[src/rtl/muldiv_pkg.sv]
// Shared definitions for the EX-stage multiply/divide sequencer:
// operation encodings, FSM states and the step-mode selector.
package muldiv_pkg;

  localparam int unsigned WIDTH_DEFAULT = 32;

  localparam logic [1:0] OP_MULT  = 2'b00;
  localparam logic [1:0] OP_MULTU = 2'b01;
  localparam logic [1:0] OP_DIV   = 2'b10;
  localparam logic [1:0] OP_DIVU  = 2'b11;

  typedef enum logic [1:0] {
    StIdle,
    StCalc,
    StFix,
    StDone
  } state_e;

  typedef enum logic {
    ModeMul,
    ModeDiv
  } mode_e;

  function automatic logic op_is_div(input logic [1:0] op);
    return op[1];
  endfunction

  function automatic logic op_is_signed(input logic [1:0] op);
    return ~op[0];
  endfunction

endpackage

[src/rtl/muldiv_step.sv]
// One combinational iteration of the shift-add multiplier or the restoring
// divider. The accumulator holds {partial, multiplier} or {remainder, quotient}.
module muldiv_step
  import muldiv_pkg::*;
#(
  parameter int unsigned WIDTH = WIDTH_DEFAULT
) (
  input  mode_e              i_mode,
  input  logic [2*WIDTH-1:0] i_acc,
  input  logic [WIDTH-1:0]   i_operand,
  output logic [2*WIDTH-1:0] o_next_acc
);

  logic [WIDTH:0]   w_sum;
  logic [WIDTH:0]   w_rem_sh;
  logic [WIDTH-1:0] w_trial;

  always_comb begin
    w_sum    = {1'b0, i_acc[2*WIDTH-1:WIDTH]} + (i_acc[0] ? {1'b0, i_operand} : '0);
    w_rem_sh = i_acc[2*WIDTH-1:WIDTH-1];
    // A successful trial difference is always below the divisor, so WIDTH bits suffice.
    w_trial  = w_rem_sh[WIDTH-1:0] - i_operand;
    if (i_mode == ModeMul) begin
      o_next_acc = {w_sum, i_acc[WIDTH-1:1]};
    end else if (w_rem_sh >= {1'b0, i_operand}) begin
      o_next_acc = {w_trial, i_acc[WIDTH-2:0], 1'b1};
    end else begin
      o_next_acc = {w_rem_sh[WIDTH-1:0], i_acc[WIDTH-2:0], 1'b0};
    end
  end

endmodule

[src/rtl/ex_muldiv_seq.sv]
// Multi-cycle MULT/MULTU/DIV/DIVU sequencer beside the EX-stage ALU. Works on
// magnitudes one bit per cycle, then applies signs in a single fix-up cycle.
module ex_muldiv_seq
  import muldiv_pkg::*;
#(
  parameter int unsigned WIDTH = WIDTH_DEFAULT
) (
  input  logic             i_clk,
  input  logic             i_reset,
  input  logic             i_start,
  input  logic [1:0]       i_op,
  input  logic [WIDTH-1:0] i_data_a,
  input  logic [WIDTH-1:0] i_data_b,
  input  logic             i_flush,
  output logic             o_busy,
  output logic             o_stall,
  output logic             o_done,
  output logic [WIDTH-1:0] o_result_hi,
  output logic [WIDTH-1:0] o_result_lo,
  output logic             o_div_by_zero
);

  localparam int unsigned CW = (WIDTH > 1) ? $clog2(WIDTH) : 1;

  state_e             r_state;
  mode_e              r_mode;
  logic [CW-1:0]      r_counter;
  logic [2*WIDTH-1:0] r_acc;
  logic [WIDTH-1:0]   r_operand;
  logic               r_sign_a;
  logic               r_sign_b;
  logic [WIDTH-1:0]   r_hi;
  logic [WIDTH-1:0]   r_lo;
  logic               r_dbz;

  logic               w_signed;
  logic [WIDTH-1:0]   w_abs_a;
  logic [WIDTH-1:0]   w_abs_b;
  logic [2*WIDTH-1:0] w_next_acc;
  logic [2*WIDTH-1:0] w_prod;
  logic [WIDTH-1:0]   w_quot;
  logic [WIDTH-1:0]   w_rem;

  muldiv_step #(
    .WIDTH(WIDTH)
  ) u_step (
    .i_mode    (r_mode),
    .i_acc     (r_acc),
    .i_operand (r_operand),
    .o_next_acc(w_next_acc)
  );

  always_comb begin
    w_signed = op_is_signed(i_op);
    w_abs_a  = (w_signed && i_data_a[WIDTH-1]) ? -i_data_a : i_data_a;
    w_abs_b  = (w_signed && i_data_b[WIDTH-1]) ? -i_data_b : i_data_b;
    // Sign flags are only ever set for signed ops, so unsigned results pass through.
    w_prod   = (r_sign_a ^ r_sign_b) ? -r_acc : r_acc;
    w_quot   = (r_sign_a ^ r_sign_b) ? -r_acc[WIDTH-1:0] : r_acc[WIDTH-1:0];
    w_rem    = r_sign_a ? -r_acc[2*WIDTH-1:WIDTH] : r_acc[2*WIDTH-1:WIDTH];
  end

  always_ff @(posedge i_clk or posedge i_reset) begin
    if (i_reset) begin
      r_state   <= StIdle;
      r_mode    <= ModeMul;
      r_counter <= '0;
      r_acc     <= '0;
      r_operand <= '0;
      r_sign_a  <= 1'b0;
      r_sign_b  <= 1'b0;
      r_hi      <= '0;
      r_lo      <= '0;
      r_dbz     <= 1'b0;
    end else begin
      unique case (r_state)
        StIdle: begin
          if (!i_flush && i_start) begin
            r_sign_a <= w_signed & i_data_a[WIDTH-1];
            r_sign_b <= w_signed & i_data_b[WIDTH-1];
            r_mode   <= op_is_div(i_op) ? ModeDiv : ModeMul;
            if (op_is_div(i_op) && (i_data_b == '0)) begin
              r_hi    <= i_data_a;
              r_lo    <= '1;
              r_dbz   <= 1'b1;
              r_state <= StDone;
            end else begin
              r_counter <= CW'(WIDTH - 1);
              r_acc     <= op_is_div(i_op) ? {{WIDTH{1'b0}}, w_abs_a} : {{WIDTH{1'b0}}, w_abs_b};
              r_operand <= op_is_div(i_op) ? w_abs_b : w_abs_a;
              r_state   <= StCalc;
            end
          end
        end
        StCalc: begin
          if (i_flush) begin
            r_state <= StIdle;
          end else begin
            r_acc     <= w_next_acc;
            r_counter <= r_counter - 1'b1;
            if (r_counter == '0) r_state <= StFix;
          end
        end
        StFix: begin
          if (i_flush) begin
            r_state <= StIdle;
          end else begin
            if (r_mode == ModeDiv) begin
              r_hi <= w_rem;
              r_lo <= w_quot;
            end else begin
              r_hi <= w_prod[2*WIDTH-1:WIDTH];
              r_lo <= w_prod[WIDTH-1:0];
            end
            r_dbz   <= 1'b0;
            r_state <= StDone;
          end
        end
        StDone: r_state <= StIdle;
        default: r_state <= StIdle;
      endcase
    end
  end

  always_comb begin
    o_busy        = (r_state != StIdle);
    o_stall       = ((r_state == StIdle) && i_start) || (r_state == StCalc) || (r_state == StFix);
    o_done        = (r_state == StDone);
    o_result_hi   = r_hi;
    o_result_lo   = r_lo;
    o_div_by_zero = r_dbz;
  end

endmodule
[config.mk]
export PLATFORM = asap7
export DESIGN_NAME = ex_muldiv_seq
export DESIGN_NICKNAME = d
export VERILOG_FILES = /design/src/rtl/muldiv_pkg.sv /design/src/rtl/muldiv_step.sv /design/src/rtl/ex_muldiv_seq.sv
export SDC_FILE = /design/constraint.sdc
export NUM_CORES = 1
export LEC_CHECK = 0
export BUFFER_PORTS_ARGS = -buffer_cell BUFx2_ASAP7_75t_R
export CAP_MARGIN = 20
export CORE_MARGIN = 1.5
export CORE_UTILIZATION = 40
export CORNER = WC
export CTS_BUF_LIST = BUFx2_ASAP7_75t_R
export DETAILED_ROUTE_END_ITERATION = 10
export PLACE_DENSITY = 0.65
export SYNTH_ARGS = -nofsm -noshare
export SYNTH_HDL_FRONTEND = slang
export SYNTH_SLANG_ARGS = --single-unit
[constraint.sdc]
# times in ps, capacitances in fF
create_clock -name i_clk -period 1620 [get_ports i_clk]
set_input_delay 81 -clock i_clk [delete_from_list [all_inputs] [get_ports i_clk]]
set_output_delay 81 -clock i_clk [all_outputs]
set_load 2 [all_outputs]
# [Word level (Yosys, flattened, before mapping)]
# Cells that the tools add are included.
[word_totals] in_bits=70 output_inout_bits=68 register_bits=171 word_cells=91
[classes] eq_ne=9 n_reduce_logical=19 n_addsub=8 muxes=39 bitwise=5 magnitude_cmp=1
[ops] operator="32-bit 2-to-1 mux" count=15
[ops] operator="64-bit 2-to-1 mux" count=6
[ops] operator="32-bit negation" count=4
[ops] operator="32-bit one-hot mux with 2 select lines" count=2
[ops] operator="64-bit one-hot mux with 2 select lines" count=1
[ops] operator="64-bit negation" count=1
[ops] operator="32-bit by 33-bit adder with 33-bit output" count=1
[ops] operator="33-bit by 32-bit >= comparator with 1-bit output" count=1
[ops] operator="32-bit logical NOT" count=1
[ops] operator="32-bit subtractor" count=1
[ops] operator="5-bit 2-to-1 mux" count=3
[ops] operator="2-bit 2-to-1 mux" count=5
[ops] operator="2-bit inequality test, second input constant" count=5
[ops] operator="5-bit one-hot mux with 2 select lines" count=1
[ops] operator="2-bit one-hot mux with 4 select lines" count=1
[ops] operator="4-bit AND reduction" count=2
[ops] operator="2-bit nonzero test" count=3
[ops] operator="1-bit logical AND" count=5
[ops] operator="5-bit logical NOT" count=1
[ops] operator="5-bit by 1-bit subtractor with 5-bit output, second input constant" count=1
[ops] operator="2-bit equality test, second input constant" count=2
[ops] operator="1-bit 2-to-1 mux" count=4
[ops] operator="2-bit AND reduction" count=2
[ops] operator="3-bit inequality test, second input constant" count=1
[ops] operator="9 further kinds" count=12

# [Depth between registers and ports, before layout]
# Gate-level depths: netlist (run 1).
[logic_depth] depth_word=7 depth_mapped=16 ltp_nobuf=13

# [By module]
# Synthesis (run 1) repeated with hierarchy kept, for this count alone.
[hier_totals] cells_unflattened=2369 hier_area_um2=288.669
[by_module_without_submodules] mod="ex_muldiv_seq" n_inst=1 seq_area_each_um2=64.823 cells_each=1424 area_per_inst_um2=187.922
[by_module_without_submodules] mod="muldiv_step" n_inst=1 seq_area_each_um2=0.000 cells_each=945 area_per_inst_um2=100.748

# [Worst setup path before layout (run 1)]
# Ideal clock, no wire load.
[synth_path] path_kind="reg-to-reg" startpoint="reg r_acc[0]" endpoint="reg r_acc[63]" stages_incl_launch_ff=17 period_less_slack_ps=861.0 t_arrival_ps=827.7 path_buffers=5 setup_ps=33.3 t_required_ps=1586.7 setup_slack_ps=759.0 cell_sequence="DFFASRHQNx1 BUFx2 BUFx2 BUFx2 BUFx2 OR3x1 FAx1 OA21x2 AO32x1 OR3x1 AO211x2 AO31x2 AO21x1 AO21x1 AO221x1 AO32x1 BUFx2"
[synth_between] elab_chain_len=5
[synth_rtl] item="start, declared" line_no="ex_muldiv_seq.sv:28" rtl="logic [2*WIDTH-1:0] r_acc;"
[synth_rtl] item="start signal, assigned" line_no="ex_muldiv_seq.sv:89" rtl="r_acc <= op_is_div(i_op) ? {{WIDTH{1'b0}}, w_abs_a} : {{WIDTH{1'b0}}, w_abs_b};"
[synth_rtl] item="start signal, assigned" line_no="ex_muldiv_seq.sv:99" rtl="r_acc <= w_next_acc;"
[synth_rtl] item="32-bit 2-to-1 mux" line_no="muldiv_step.sv:19" rtl="w_sum = {1'b0, i_acc[2*WIDTH-1:WIDTH]} + (i_acc[0] ? {1'b0, i_operand} : '0);"
[synth_rtl] item="32-bit by 33-bit adder with 33-bit output" line_no="muldiv_step.sv:19"
[synth_rtl] item="64-bit 2-to-1 mux" line_no="muldiv_step.sv:23" rtl="if (i_mode == ModeMul) begin"
[synth_rtl] item="64-bit 2-to-1 mux" line_no="ex_muldiv_seq.sv:96" rtl="if (i_flush) begin"
[synth_rtl] item="64-bit one-hot mux with 2 select lines" line_no="ex_muldiv_seq.sv:76" rtl="unique case (r_state)"
# Every way passes these cells. The select of a mux whose other input is x is not followed.
# A chain may end at the register's enable or synchronous reset.

# [Worst setup path after layout (run 1)]
[layout_path] startpoint="reg r_acc[48]" endpoint="reg r_acc[37]"
[layout_between] elab_chain_len=5
[layout_rtl] item="33-bit by 32-bit >= comparator with 1-bit output" line_no="muldiv_step.sv:25" rtl="end else if (w_rem_sh >= {1'b0, i_operand}) begin"
[layout_rtl] item="64-bit 2-to-1 mux" line_no="muldiv_step.sv:25"
[layout_rtl] item="64-bit 2-to-1 mux" line_no="muldiv_step.sv:23"
[layout_rtl] item="64-bit 2-to-1 mux" line_no="ex_muldiv_seq.sv:96"
[layout_rtl] item="64-bit one-hot mux with 2 select lines" line_no="ex_muldiv_seq.sv:76"
# Every way passes these cells. The select of a mux whose other input is x is not followed.

==> results of run 1 <==
what timing repair did:
item | 4_1_cts | 5_1_grt
hold buffers | 46 | 19
setup endpoints to repair | 0 | 0
endpoints found under the hold margin | 96 | 21
setup buffers | 0 | 0
cell usage after synthesis (39+ instances only):
library cell	instances
OR3x1	78
XOR2x2	52
AND3x1	77
MAJx2	39
OA211x2	107
OR2x2	41
OA21x2	125
AO21x1	225
BUFx2	166
NOR2x1	81
AND4x1	44
NAND2x1	140
XNOR2x2	219
DFFASRHQNx1	171
AND2x2	156
INVx1	175
path summary, 6_finish.rpt:
check	slack, ps	end	depth (start not counted)
max	684	r_acc[37]	11
min	20	r_operand[31]	5
max reg2reg	684	r_acc[37]	11
min reg2reg	81	o_result_lo[31]	1
max in group asynchronous	1365	o_result_hi[12]	6
min in group asynchronous	25	r_acc[30]	5
report_power, final:
| group | leakage [nW] | switching, W | internal [W] |
|---|---|---|---|
| sequential | 433 | 0.0000575 | 0.000121 |
| combinational | 2580 | 0.000239 | 0.000290 |
| clock | 39.5 | 0.0000418 | 0.0000138 |
| total | 3050 | 0.000339 | 0.000425 |
worst min-delay path, cell delays in order:
cell,delay (ps)
BUFx2,38
INVx1,19
AO21x1,25
OA211x2,38
AOI21x1,12
cells by family (layout without fill, tap and decap cells):
group | Yosys count | after routing | synth area share, %
other cells | 1 | 171 | 0.0162
xor+xnor | 271 | 271 | 16.0
simple gates | 659 | 659 | 22.0
flops | 171 | 171 | 23.9
buf+inv | 349 | 431 | 7.60
fa+ha+maj | 41 | 41 | 2.04
compound gates | 677 | 677 | 28.3
state kept, by name (all words and copies together), names as in the netlist:
signal         count
r_acc             64
o_result_hi       32
o_result_lo       32
r_operand         32
r_counter          5
r_state            2
o_div_by_zero      1
r_mode             1
r_sign_a           1
r_sign_b           1
metrics by stage:
step	instance area, sq um	util [%]	worst slack [ps]	total power (W)	hold WS [ps]
2_1_floorplan	278	-	717	0.000638	80.2
3_3_place_gp	284	42.7	622	0.000699	83.1
3_5_place_dp	284	42.7	603	0.000703	83.0
4_1_cts	291	43.7	695	0.000759	0.614
5_1_grt	293	43.9	666	0.000790	0.537
6_report	293	43.9	684	0.000766	20.2
layout make-up:
type | count | share of cell area, %
Clock inverter | 14 | 0.753
Multi-Input combinational cell | 1648 | 63.4
Tie cell | 171 | 2.56
Clock buffer | 18 | 0.449
Tap cell | 238 | 2.37
Inverter | 175 | 2.66
Timing Repair Buffer | 224 | 5.67
Sequential cell | 171 | 22.2
routing by layer:
metal  global-route usage [%]  up-vias
M7                      0.560        -
M1                          -     7872
M3                       21.2     1644
M5                       1.98        6
M4                       3.31      159
M2                       25.4    12500
M6                      0.307        2
==> flow_metrics.tcl, run 1 <==
set metrics [dict create \
    dp_cells 2562 \
    netlist.area_leader.share_pct 23.9 \
    multi_input_area_sq_um 185 \
    first_pass_iters 7 \
    clk_pin_slew_ps 85 \
    crit_type "reg2reg" \
    core-area_sq_um 666 \
    finalNonFillerCells 2659 \
    hp-start "i_data_b[31]" \
    synth_cell_types 42 \
    async_flop_share_pct 100 \
    die_area_sq_um 842 \
    yosysWarnings 1 \
    portBuffers 137 \
    finalSetupViolCount 0 \
    period_share_pct 57.8 \
    wl_mm 7.72 \
    outcome "finished clean" \
    area_delta_synth_final_pct 8.02 \
    dr_wl_m3_mm 3.71 \
    drt_iter0_drc 598 \
    cts_resized 0 \
    max_cap_viol_count 0 \
    irDropWorstVdd_mv 1.02 \
    vias 22200 \
    start_kind "flop" \
    cts_tree "built" \
    cp.arrival_ps 1063 \
    path_buf_inv 2 \
    crit_fanout 25 \
    synthCells 2169 \
    die_w_um 29.0 \
    hold_violations 0 \
    p_leak_nw 3050 \
    skew_ps 16.9 \
    drt-m2-wl_mm 2.83 \
    clockRootBuffer "BUFx2" \
    register_area_sq_um 64.8 \
    mostFrequentLayoutCells "BUFx2 (234), AO21x1 (224), XNOR2x2 (219)" \
    path_delay_family "compound AO/OA/AOI/OAI gates" \
    required_ps 1747 \
    ant_nets 0 \
    layout-drive-gt1-share_pct 43.0 \
    ctsHtreeMaxLevel 4 \
    final_common_cell "BUFx2" \
    grt_usage_pct 10.7 \
    holdCritPathClass "in2reg" \
    routed.top_layer "M7" \
    cts_buffer_depth 2 \
    critPathLaunch "r_acc[48]" \
    avgSynthCellArea_sq_um 0.125 \
    r2r-start "r_acc[48]" \
    nets 2480 \
    p_per_area_nw_per_um2 2620 \
    endpoint_kind "flop" \
    clock.fmax_mhz 1070 \
    grt_pass1_vias 19000 \
    place.gp.congestion 0.630 \
    numCtsBuffers 17 \
    cts.sinks 171 \
    fillers 3408 \
    yosys.area.top_type "DFFASRHQNx1" \
    grt_max_degree 76 \
    worst_path_largest_cell_delay_ps 180 \
    diodes 0 \
    seq_area_frac_synth_pct 23.9 \
    slew_headroom_pct 14.5 \
    vias_per_cell 8.34 \
    ioPinCount 138 \
    timing_max_transition_violations_final 0 \
    wire_per_inst_um 2.90 \
    clock_latency_ps 161 \
    dieHeight_um 29.0 \
    drc 0 \
    grt_setup_unrepaired "false" \
    initial_core_util_pct 40.6 \
    synth.ff_latch_count 171 \
    fin_setup_tns_ps 0 \
    synthFlopType "DFFASRHQNx1" \
    synth_area_sq_um 271 \
    crit_top_cell "OA211x2" \
    slowest_stage "DFFASRHQNx1" \
    worst_pin_slew_ps 273 \
    grt_pass1_wl_mm 11.2 \
    rows 95 \
    overflow 0 \
    min_period_ps 936 \
    m4RoutedLength_um 983 \
    synth.area.top_cells "DFFASRHQNx1 (24%), XNOR2x2 (13%), AO21x1 (7.3%)" \
    place_hpwl_mm 5.97 \
    path_cells "INVx1 -> OA211x2 -> OR3x1 -> OA211x2 -> AO221x1 -> AO21x1 -> AO21x2 -> BUFx2 -> OR3x1 -> OA211x2 -> OAI22x1" \
]
(Power assumes the default switching activity.)
==> inputs of run 2 (changes only) <==
--- a/config.mk
+++ b/config.mk
@@ -5,6 +5,7 @@
 export SDC_FILE = /design/constraint.sdc
 export NUM_CORES = 1
 export LEC_CHECK = 0
+export ABC_AREA = 1
 export BUFFER_PORTS_ARGS = -buffer_cell BUFx2_ASAP7_75t_R
 export CAP_MARGIN = 20
 export CORE_MARGIN = 1.5
@@ -12,7 +13,7 @@
 export CORNER = WC
 export CTS_BUF_LIST = BUFx2_ASAP7_75t_R
 export DETAILED_ROUTE_END_ITERATION = 10
-export PLACE_DENSITY = 0.65
+export PLACE_DENSITY = 0.66
 export SYNTH_ARGS = -nofsm -noshare
 export SYNTH_HDL_FRONTEND = slang
 export SYNTH_SLANG_ARGS = --single-unit
==> constraint.sdc (replaced) <==
# times in ps, capacitances in fF
create_clock -name i_clk -period 820 [get_ports i_clk]
set_input_delay 41 -clock i_clk [delete_from_list [all_inputs] [get_ports i_clk]]
set_output_delay 41 -clock i_clk [all_outputs]
set_load 2 [all_outputs]
==> flow_metrics.tcl, run 2 <==
set metrics [dict create \
    outcome "finished clean" \
    skew_ps 22.5 \
    reg2reg_depth 14 \
    crit_type "reg2reg" \
    netlist.area_leader.share_pct 19.6 \
    r2r-start "r_acc[0]" \
    path_delay_family "simple AND/OR/NAND/NOR gates" \
    layout-drive-gt1-share_pct 28.6 \
    cp.arrival_ps 870 \
    diodes 0 \
    vias_per_cell 7.41 \
    place_hpwl_mm 7.73 \
    dp_cells 3460 \
    drc 0 \
    dr_wl_m3_mm 5.12 \
    path_buf_inv 3 \
    cts_tree "built" \
    max_cap_viol_count 0 \
    grt_pass1_wl_mm 14.3 \
    synthCells 2988 \
    clockRootBuffer "BUFx2" \
    cts.sinks 171 \
    yosys.area.top_type "DFFASRHQNx1" \
    die_w_um 31.8 \
    synth.area.top_cells "DFFASRHQNx1 (20%), OAI21x1 (10%), NOR2x1 (9.7%)" \
    yosysMostFrequentCell "INVx1" \
    finalNonFillerCells 3785 \
    slew_headroom_pct 16.4 \
    grt_max_degree 67 \
    r2r_slack_ps 81 \
    ioPinCount 138 \
    worst_path_largest_cell_delay_ps 135 \
    wl_mm 9.83 \
    grt_pass1_vias 24700 \
    grt_usage_pct 11.5 \
    drt_iter0_drc 428 \
    holdCritPathClass "in2async" \
    vias 28000 \
    area_delta_synth_final_pct 12.7 \
    avgSynthCellArea_sq_um 0.111 \
    crit_fanout 36 \
    ctsHtreeMaxLevel 4 \
    postCtsHoldBufs 276 \
    ant_nets 0 \
    endpoint_kind "flop" \
    min_period_ps 739 \
    place.gp.congestion 0.597 \
    clk_pin_slew_ps 97 \
    period_share_pct 90.1 \
    p_leak_nw 3800 \
    cp.depth 14 \
    timing_max_transition_violations_final 0 \
    crit_top_cell "NOR2x1" \
    worst_pin_slew_ps 268 \
    overflow 0 \
    fin_setup_tns_ps 0 \
    p_per_area_nw_per_um2 6390 \
    die_area_sq_um 1010 \
    final_common_cell "BUFx2" \
    dieHeight_um 31.8 \
    first_pass_iters 4 \
    seq_area_frac_synth_pct 19.6 \
    hold_violations 0 \
    wire_per_inst_um 2.60 \
    rows 106 \
    cts_buffer_depth 2 \
    required_ps 952 \
    synth_cell_types 46 \
    m4RoutedLength_mm 1.14 \
    grt_setup_unrepaired "false" \
    r2r_end "r_acc[49]" \
    drt-m2-wl_mm 3.37 \
    synthTopCellsByCount "INVx1 (451), NOR2x1 (366), NAND2x1 (335)" \
    clock.fmax_mhz 1350 \
    placed_area_sq_um 346 \
    numCtsBuffers 17 \
    start_kind "flop" \
    path_cells "BUFx3 -> NOR2x1 -> XOR2x2 -> NOR2x1 -> AND2x2 -> INVx1 -> OAI21x1 -> INVx1 -> NAND2x2 -> AOI21x1 -> AND2x2 -> NOR2x1 -> NOR2x1 -> OAI21x1" \
    slowest_stage "DFFASRHQNx1" \
    largest_reg_flops 64 \
    core-area_sq_um 822 \
    synth_area_sq_um 331 \
    cts_setup_buffers 0 \
    clock_latency_ps 174 \
    initial_core_util_pct 40.2 \
    top_register "r_acc" \
    yosysWarnings 1 \
    portBuffers 137 \
    mostFrequentLayoutCells "BUFx2 (482), INVx1 (445), NOR2x1 (366)" \
    postLayoutCellArea_sq_um 373 \
    nets 3578 \
    async_flop_share_pct 100 \
    synth.ff_latch_count 171 \
    synthFlopType "DFFASRHQNx1" \
    irDropWorstVdd_mv 2.89 \
    finalSetupViolCount 0 \
]
==> run 2: changes by cell type in the layout (fill, tap and decap cells not counted), moves of 40 or more <==
cell,before,now
OA211x2,107,1
AOI21x1,35,249
XNOR2x2,219,31
XOR2x2,52,111
NAND3x1,6,46
NAND2x1,140,335
OAI21x1,24,292
BUFx2,234,482
INVx1,171,445
NOR2x1,81,366
==> run 2: report_power, final <==
| group | switching, W | internal, W |
|---|---|---|
| sequential | 0.000133 | 0.000312 |
| combinational | 0.00106 | 0.000733 |
| clock | 0.000101 | 0.0000370 |
==> run 2: routing by layer <==
metal | track usage, % | share of wire, % | vias to the layer above
M1 | - | - | 10500
M2 | 25.7 | 34 | 15500
M3 | 25.3 | 52 | 1930
M4 | 2.77 | 12 | 147
M5 | 1.87 | 2.0 | 2
M6 | 0 | 0 | 2
M7 | 0 | 0 | -
==> run 2: per-stage QoR <==
stage	hold slack (ps)	util, %	setup slack [ps]	power (W)
floorplan	50.8	-	183	0.00195
global placement	84.6	42.1	115	0.00218
detailed placement	85.4	42.1	107	0.00218
CTS	0.937	45.2	84.3	0.00236
global route	0.0526	45.3	53.5	0.00246
finish	18.1	45.3	81.5	0.00238
==> run 2: final cells by class <==
cell class                      count  area (sq um)
Multi-Input combinational cell   2199           231
Sequential cell                   171          64.8
Timing Repair Buffer              480          35.7
Clock buffer                       17          1.24
Tap cell                          266          7.76
Clock inverter                     15          3.81
Fill cell                        4304           449
Inverter                          466          20.8
Tie cell                          171          7.48
==> run 2: kinds of logic (layout without fill, tap and decap cells) <==
logic type               Yosys count  in the layout  share of synthesized area [%]
AND/OR/NAND/NOR                 1099           1099                           31.3
AO/OA/AOI/OAI                    953            953                           31.4
buffers and inverters            617            978                           10.5
flip-flops                       171            171                           19.6
XOR/XNOR                         144            144                           6.99
adder cells (fa/ha/maj)            3              3                          0.163
other                              1            171                         0.0132
==> run 2: worst max-delay path by stage <==
stage | from | slack (ps) | endpoint
CTS | r_acc[0] | 84 | r_acc[49]
global placement | r_acc[0] | 115 | r_acc[49]
floorplan | r_acc[0] | 183 | r_acc[49]
finish | r_acc[0] | 81 | r_acc[49]
global route | r_acc[0] | 53 | r_acc[49]
detailed placement | r_acc[0] | 107 | r_acc[49]
==> run 2: worst reg2reg max path: stages (launching register included) <==
cell,delay [ps]
DFFASRHQNx1,135
BUFx3,104
NOR2x1,93
XOR2x2,66
NOR2x1,27
AND2x2,44
INVx1,18
OAI21x1,26
INVx1,32
NAND2x2,34
AOI21x1,24
AND2x2,39
NOR2x1,19
NOR2x1,21
OAI21x1,19
